$ cat config.mk
export PLATFORM = ihp-sg13g2
export DESIGN_NAME = spi_sensor_responder
export DESIGN_NICKNAME = d
export VERILOG_FILES = /design/src/rtl/spi_sensor_responder.sv
export SDC_FILE = /design/constraint.sdc
export NUM_CORES = 2
export LEC_CHECK = 0
export BUFFER_PORTS_ARGS = -buffer_cell sg13g2_buf_2
export CORE_MARGIN = 25
export CORE_UTILIZATION = 50
export DETAILED_ROUTE_END_ITERATION = 7
export PLACE_DENSITY_LB_ADDON = 0.3
export SLEW_MARGIN = 0
export SYNTH_ARGS = -nofsm -noshare
export SYNTH_HDL_FRONTEND = slang
export SYNTH_SLANG_ARGS = --single-unit
$ cat constraint.sdc
create_clock -name sys_clk -period 1.8 [get_ports sys_clk]
set_input_delay 0 -clock sys_clk [delete_from_list [all_inputs] [get_ports sys_clk]]
set_output_delay 0 -clock sys_clk [all_outputs]
set_load 0.05 [all_outputs]
$ cat src/rtl/spi_sensor_responder.sv
// SPI slave emulating the image sensor register interface: 16-bit frames of
// {ctrl, addr[6:0], data[7:0]}, pins oversampled by sys_clk, 128 x 8 register file.
module spi_sensor_responder #(
    parameter int                ADDR_W      = 7,
    parameter int                DATA_W      = 8,
    parameter logic [DATA_W-1:0] CHIP_ID     = 8'hA5,
    parameter int                SYNC_STAGES = 2
) (
    input  logic              sys_clk,
    input  logic              reset,
    input  logic              SPI_EN,
    input  logic              SPI_Clk,
    input  logic              SPI_IN,
    output logic              SPI_OUT,
    output logic              wr_strobe,
    output logic [ADDR_W-1:0] wr_addr,
    output logic [DATA_W-1:0] wr_data,
    output logic              rd_strobe,
    output logic              frame_err,
    output logic              busy,
    input  logic [ADDR_W-1:0] dbg_addr,
    output logic [DATA_W-1:0] dbg_data
);

    localparam int HDR_W   = 1 + ADDR_W;
    localparam int FRAME_W = HDR_W + DATA_W;
    localparam int CNT_W   = $clog2(FRAME_W + 1);
    localparam int SH_W    = ((DATA_W > HDR_W) ? DATA_W : HDR_W) - 1;
    localparam int DEPTH   = 2 ** ADDR_W;

    typedef enum logic [1:0] {IDLE, HEADER, DATA, WAIT_EN_LOW} state_t;

    logic [SYNC_STAGES-1:0] en_sync_q, clk_sync_q, din_sync_q;
    logic                   en_s, clk_s, din_s;
    logic                   en_prev_q, sclk_prev_q;
    logic                   en_rise, en_fall, sclk_rise, sclk_fall;

    state_t                 state_q, state_d;
    logic [CNT_W-1:0]       bit_cnt_q, bit_cnt_d;
    logic [SH_W-1:0]        shift_in_q, shift_in_d;
    logic                   ctrl_q, ctrl_d;
    logic [ADDR_W-1:0]      addr_q, addr_d;
    logic [DATA_W-1:0]      shift_out_q, shift_out_d;
    logic                   spi_out_q, spi_out_d;
    logic                   wr_strobe_q, wr_strobe_d;
    logic                   rd_strobe_q, rd_strobe_d;
    logic                   frame_err_q, frame_err_d;
    logic [ADDR_W-1:0]      wr_addr_q;
    logic [DATA_W-1:0]      wr_data_q;
    logic                   busy_q;
    logic [DATA_W-1:0]      dbg_data_q;
    logic                   mem_we;
    logic [DATA_W-1:0]      mem_q [DEPTH];

    logic [ADDR_W-1:0]      hdr_addr;
    logic [DATA_W-1:0]      hdr_rdata;
    logic [DATA_W-1:0]      frame_data;

    assign en_s  = en_sync_q[SYNC_STAGES-1];
    assign clk_s = clk_sync_q[SYNC_STAGES-1];
    assign din_s = din_sync_q[SYNC_STAGES-1];

    assign en_rise   =  en_s  & ~en_prev_q;
    assign en_fall   = ~en_s  &  en_prev_q;
    assign sclk_rise =  clk_s & ~sclk_prev_q;
    assign sclk_fall = ~clk_s &  sclk_prev_q;

    // Address and data as they stand once the bit currently on din_s is shifted in.
    assign hdr_addr   = {shift_in_q[ADDR_W-2:0], din_s};
    assign hdr_rdata  = (hdr_addr == '0) ? CHIP_ID : mem_q[hdr_addr];
    assign frame_data = {shift_in_q[DATA_W-2:0], din_s};

    always_comb begin
        state_d     = state_q;
        bit_cnt_d   = bit_cnt_q;
        shift_in_d  = shift_in_q;
        ctrl_d      = ctrl_q;
        addr_d      = addr_q;
        shift_out_d = shift_out_q;
        spi_out_d   = spi_out_q;
        wr_strobe_d = 1'b0;
        rd_strobe_d = 1'b0;
        frame_err_d = 1'b0;
        mem_we      = 1'b0;

        case (state_q)
            IDLE: begin
                if (en_rise) begin
                    state_d    = HEADER;
                    bit_cnt_d  = '0;
                    shift_in_d = '0;
                end
            end
            HEADER: begin
                if (en_fall) begin
                    state_d     = IDLE;
                    spi_out_d   = 1'b0;
                    frame_err_d = 1'b1;
                end else if (sclk_rise) begin
                    shift_in_d = {shift_in_q[SH_W-2:0], din_s};
                    bit_cnt_d  = bit_cnt_q + 1'b1;
                    if (bit_cnt_d == CNT_W'(HDR_W)) begin
                        ctrl_d  = shift_in_q[ADDR_W-1];
                        addr_d  = hdr_addr;
                        state_d = DATA;
                        if (!shift_in_q[ADDR_W-1]) begin
                            shift_out_d = hdr_rdata;
                        end
                    end
                end
            end
            DATA: begin
                if (en_fall) begin
                    state_d     = IDLE;
                    spi_out_d   = 1'b0;
                    frame_err_d = 1'b1;
                end else begin
                    if (sclk_rise) begin
                        if (ctrl_q) begin
                            shift_in_d = {shift_in_q[SH_W-2:0], din_s};
                        end
                        bit_cnt_d = bit_cnt_q + 1'b1;
                        if (bit_cnt_d == CNT_W'(FRAME_W)) begin
                            state_d = WAIT_EN_LOW;
                            if (ctrl_q) begin
                                wr_strobe_d = 1'b1;
                                mem_we      = (addr_q != '0);
                            end else begin
                                rd_strobe_d = 1'b1;
                            end
                        end
                    end
                    if (sclk_fall && !ctrl_q) begin
                        spi_out_d   = shift_out_q[DATA_W-1];
                        shift_out_d = shift_out_q << 1;
                    end
                end
            end
            WAIT_EN_LOW: begin
                if (en_fall) begin
                    state_d   = IDLE;
                    spi_out_d = 1'b0;
                end
            end
            default: state_d = IDLE;
        endcase
    end

    // Synchronizers and frame shift registers carry no reset; every frame reloads them.
    always_ff @(posedge sys_clk) begin
        en_sync_q   <= (en_sync_q << 1)  | SYNC_STAGES'(SPI_EN);
        clk_sync_q  <= (clk_sync_q << 1) | SYNC_STAGES'(SPI_Clk);
        din_sync_q  <= (din_sync_q << 1) | SYNC_STAGES'(SPI_IN);
        shift_in_q  <= shift_in_d;
        ctrl_q      <= ctrl_d;
        addr_q      <= addr_d;
        shift_out_q <= shift_out_d;
    end

    // en_prev resets high so an enable still asserted after reset is not taken as a new frame.
    always_ff @(posedge sys_clk) begin
        if (reset) begin
            en_prev_q   <= 1'b1;
            sclk_prev_q <= 1'b0;
            state_q     <= IDLE;
            bit_cnt_q   <= '0;
            spi_out_q   <= 1'b0;
            wr_strobe_q <= 1'b0;
            rd_strobe_q <= 1'b0;
            frame_err_q <= 1'b0;
            wr_addr_q   <= '0;
            wr_data_q   <= '0;
            busy_q      <= 1'b0;
            dbg_data_q  <= '0;
            for (int i = 0; i < DEPTH; i++) begin
                mem_q[i] <= '0;
            end
        end else begin
            en_prev_q   <= en_s;
            sclk_prev_q <= clk_s;
            state_q     <= state_d;
            bit_cnt_q   <= bit_cnt_d;
            spi_out_q   <= spi_out_d;
            wr_strobe_q <= wr_strobe_d;
            rd_strobe_q <= rd_strobe_d;
            frame_err_q <= frame_err_d;
            busy_q      <= (state_d != IDLE);
            dbg_data_q  <= (dbg_addr == '0) ? CHIP_ID : mem_q[dbg_addr];
            if (wr_strobe_d) begin
                wr_addr_q <= addr_q;
                wr_data_q <= frame_data;
            end
            if (mem_we) begin
                mem_q[addr_q] <= frame_data;
            end
        end
    end

    assign SPI_OUT   = spi_out_q;
    assign wr_strobe = wr_strobe_q;
    assign wr_addr   = wr_addr_q;
    assign wr_data   = wr_data_q;
    assign rd_strobe = rd_strobe_q;
    assign frame_err = frame_err_q;
    assign busy      = busy_q;
    assign dbg_data  = dbg_data_q;

endmodule

# == Word level (Yosys, flattened, before mapping) ==
# Memories as Yosys holds them, arrays and structs flattened.
# Index checks and enable logic that the tools add are counted.
# classes
muxes,53
bitwise,16
n_addsub,1
n_reduce_logical,22
n_eq_ne,18
# ops
op,n
two-way mux 8 bit,9
two-way mux 7 bit,7
two-way mux 1 bit,21
case mux 7 bit (3 select lines),1
!= test 2 bit (second input constant),10
two-way mux 2 bit,8
case mux 8 bit (2 select lines),1
two-way mux 5 bit,3
logical NOT 7 bit,2
AND reduction 7 bit,2
case mux 5 bit (2 select lines),1
inverter 1 bit,9
case mux 2 bit (4 select lines),1
AND reduction 4 bit,2
nonzero test 2 bit,4
OR reduction 2 bit,4
OR reduction 8 bit,1
nonzero test 7 bit,1
OR 2 x 1 -> 2 bit,3
adder 5 x 1 -> 5 bit (second input constant),1
equality test 5 x 4 -> 1 bit (second input constant),1
equality test 5 bit (second input constant),1
OR reduction 5 bit,1
AND 1 bit,4
other kinds (10),12
# totals
ram_bits,1024
input_bits,12
mem_count,1
regBits,66
word_cells,131
out_inout_bits,28
# mem_list
name,depth,width,read_ports,rd_ports_with_merged_regs,write_ports,line,source
mem_q,128,8,2,0,128,53,logic [DATA_W-1:0] mem_q [DEPTH];

# == Longest topological paths before layout ==
# depth
ltp_word,11
mapped_depth,13
mapped_depth_nobuf,7

# == Least setup slack after synthesis ==
# No wires, ideal clock.
# synth_timing
kind,register -> register
from,register state_q[1]
to,memory mem_q[121][7]
t_arrival_ns,1.542
setup_slack_ns,0.136
path_buffers,6
setup_time_ns,0.122
path_stages_with_launch,14
path_cell_list,dfrbpq_1 > buf_8 > nor2b_2 > buf_8 > and4_2 > nand4_1 > buf_4 > nand2b_2 > nand2b_2 > buf_8 > buf_16 > nor2_2 > buf_8 > mux2_1
# synth_lines
item,line,source
from (decl),38,"state_t state_q, state_d;"
from (signal assigned),181,state_q <= state_d;
to (decl),53,

==> impl_metrics.toml <==
[run_status]
violations = "fanout limit, setup timing"
outcome = "finished with violations"

[sta]
fin_hold_ws_ns = 0.212
finClkSkew_ns = 0.0185
slew-limit-headroom_pct = 72.2
finalCritPeriodShare_pct = 100
setup_viol = 1
hold_viol_final = 0
rsz0062_at_grt = "yes"
drv_fanout = 1
slew_viol_final = 0
min_period_ns = 1.80
fin_ws_ns = -0.00178
worst_pin_slew_ns = 0.696
fin_tns_setup_ns = -0.00178
fmax_mhz = 555

[floorplan]
die_w_um = 536
start_util_pct = 50.2
core_area_um2 = 235000
die_y_um = 536
num_io_pins = 40
dieArea_um2 = 287000
row_count = 128
nWellTaps = 0

[global_routing]
first_global_vias = 48900
antenna_found_initial = 0
grt_pass1_wl_mm = 417
grt_overflow = 0
grt_max_degree = 17
grtUsageTotal_pct = 12.9

[finish]
n_antenna_cell = 0
drive_gt1_share_pct = 11.7
seqCellArea_um2 = 53000
layout.cells.non_filler = 7225
multiInputGateArea_um2 = 57700
final_area_um2 = 142000
final_nets = 7230
nFillCells = 11300
areaGrowthSynthToFinish_pct = 20.1

[clocking]
htreeDepth = 5
cts_sinks = 1082
cts_tree = "built"
cts_root_buf = "buf_16"
clockBufferDepth = 4
clock_latency_ns = 0.43
cts_buffers = 185
clkTransAtPathRegs_ns = 0.02

[placed_design]
placement.cell_area_um2 = 132000
port_buffers = 39
dpl.hpwl_mm = 222
dp.cells = 6989
gp_congestion = 0.534

[worst_setup_path]
arrival_ns = 2.10
crit_required_ns = 2.09
cp_max_fo = 8
crit_family = "simple AND/OR/NAND/NOR gates"
criticalPathCategory = "reg -> reg"
max_stage_delay_ns = 0.21
crit_chain = "nor2b_2 > and4_2 > nand2b_2 > nor2_2 > nand3_1 > buf_8 > buf_4 > nor2_1 > buf_4 > mux2_1"
crit_path_start_kind = "register"
slowest_stage = "nor2_2"
end_kind = "register"
cp.buffers_inverters = 3
cp_common_cell = "buf_4"

[drt]
ant_nets = 0
via_per_inst = 6.63
wl_mm = 294
drcViolationCount = 0
detail_route.iter0.violations = 3271
dr.pass1.iters = 5
route.detailed.wl_per_inst_um = 40.7
vias = 47900

[logic_synthesis]
synth_seq_area_share_pct = 44.9
synth_cell_types = 39
syn_area_per_cell_um2 = 21.7
synth_area_um2 = 118000
syn_inst = 5437
synth_top_flop_cell = "dfrbpq_1"
synth_seq_cells = 1082
synth-warning-count = 1

[pwr]
ir_drop_v = 0.0119
p_per_area_nw_per_um2 = 417
p_leak_nw = 6850

[job]
max_cap_viol_count = 0

[hold_path]
hp-class = "reg -> reg"
[report_power, final]
| part | internal [W] | total, W | switching, W |
|---|---|---|---|
| logic | 0.00137 | 0.00285 | 0.00148 |
| registers | 0.0326 | 0.0326 | 0.0000203 |
| clock network | 0.0157 | 0.0236 | 0.00788 |
[metrics by stage]
stage	worst slack, ns	util (%)	power, W
global route	-0.0425	60.3	0.0600
detailed placement	-0.302	56.0	0.0356
CTS	0.000373	59.9	0.0589
floorplan	0.136	-	0.0347
global placement	-0.340	56.0	0.0356
finish	-0.00178	60.3	0.0590
[cells by family (layout without fill, tap and decap cells)]
family | after synthesis | after routing | synth area share [%]
AND/OR/NAND/NOR | 1650 | 1650 | 12.5
multiplexers | 1614 | 1614 | 32.7
flip-flops | 1082 | 1082 | 44.9
buffers and inverters | 679 | 1386 | 6.26
AO/OA/AOI/OAI | 410 | 410 | 3.58
other | 1 | 1082 | 0.00615
XOR/XNOR | 1 | 1 | 0.0123
[cell usage after synthesis (all sizes together) (2+ instances only)]
master,number,area share [%]
a221oi,58,0.71
and4,4,0.051
a21o,8,0.086
nand4,39,0.36
nand2,170,1.0
nor3,18,0.14
a21oi,96,0.74
nand3,53,0.41
and3,8,0.086
inv,25,0.12
mux2,1151,18
or3,2,0.022
dfrbpq,1082,45
a22oi,92,0.85
mux4,463,15
nor2,184,1.4
or4,2,0.025
and2,22,0.17
or2,14,0.11
buf,654,6.1
nand3b,3,0.032
nor4,6,0.065
nor2b,1040,8.0
o21ai,156,1.2
nand2b,85,0.67
[state kept, by name (all words and copies together), names as in the netlist, 2 cells and up]
| name | flops |
|---|---|
| wr_addr | 7 |
| clk_sync_q | 2 |
| din_sync_q | 2 |
| en_sync_q | 2 |
| state_q | 2 |
| dbg_data | 8 |
| shift_out_q | 8 |
| addr_q | 7 |
| mem_q | 1016 |
| wr_data | 8 |
| shift_in_q | 7 |
| bit_cnt_q | 5 |
[routing by layer]
metal | GRT usage [%] | wire length, um
Metal3 | 21.3 | 134000
Metal2 | 30.1 | 143000
Metal4 | 0.746 | 15500
Metal5 | 0.198 | 1350
[timing repair]
action / 4_1_cts / 5_1_grt
gates resized for setup: 27 / 93
pin swaps: 10 / 45
setup endpoints to repair: 322 / 357
setup buffers: 7 / 29
hold buffers: 9 / 0
endpoints found under the hold margin: 25 / 0
[layout make-up]
type                       count  share of cell area [%]
sequential                  1082                    37.4
multi-input combinational   3675                    40.7
clock buffer                 194                    6.21
inverter                      25                  0.0999
tie                         1082                    5.55
timing repair buffer        1167                    10.0
[cells in the final DEF (no fill, tap or decap), drive strengths merged, types with 92 or more instances in the layout]
cell type,count
o21ai,156
nor2b,1040
a21oi,96
buf,1352
mux4,463
nor2,184
nand2,170
a22oi,92
tiehi,1082
mux2,1151
dfrbpq,1082
[path summary, 6_finish.rpt]
check	slack [ns]	start	endpoint	cells past startpoint
max	-0.002	clk_sync_q[1]	mem_q[85][3]	10
min	0.21	din_sync_q[0]	din_sync_q[1]	0
max reg2reg	-0.002	clk_sync_q[1]	mem_q[85][3]	10
min reg2reg	0.21	din_sync_q[0]	din_sync_q[1]	0
No activity file was read; power rests on OpenSTA's default activity.
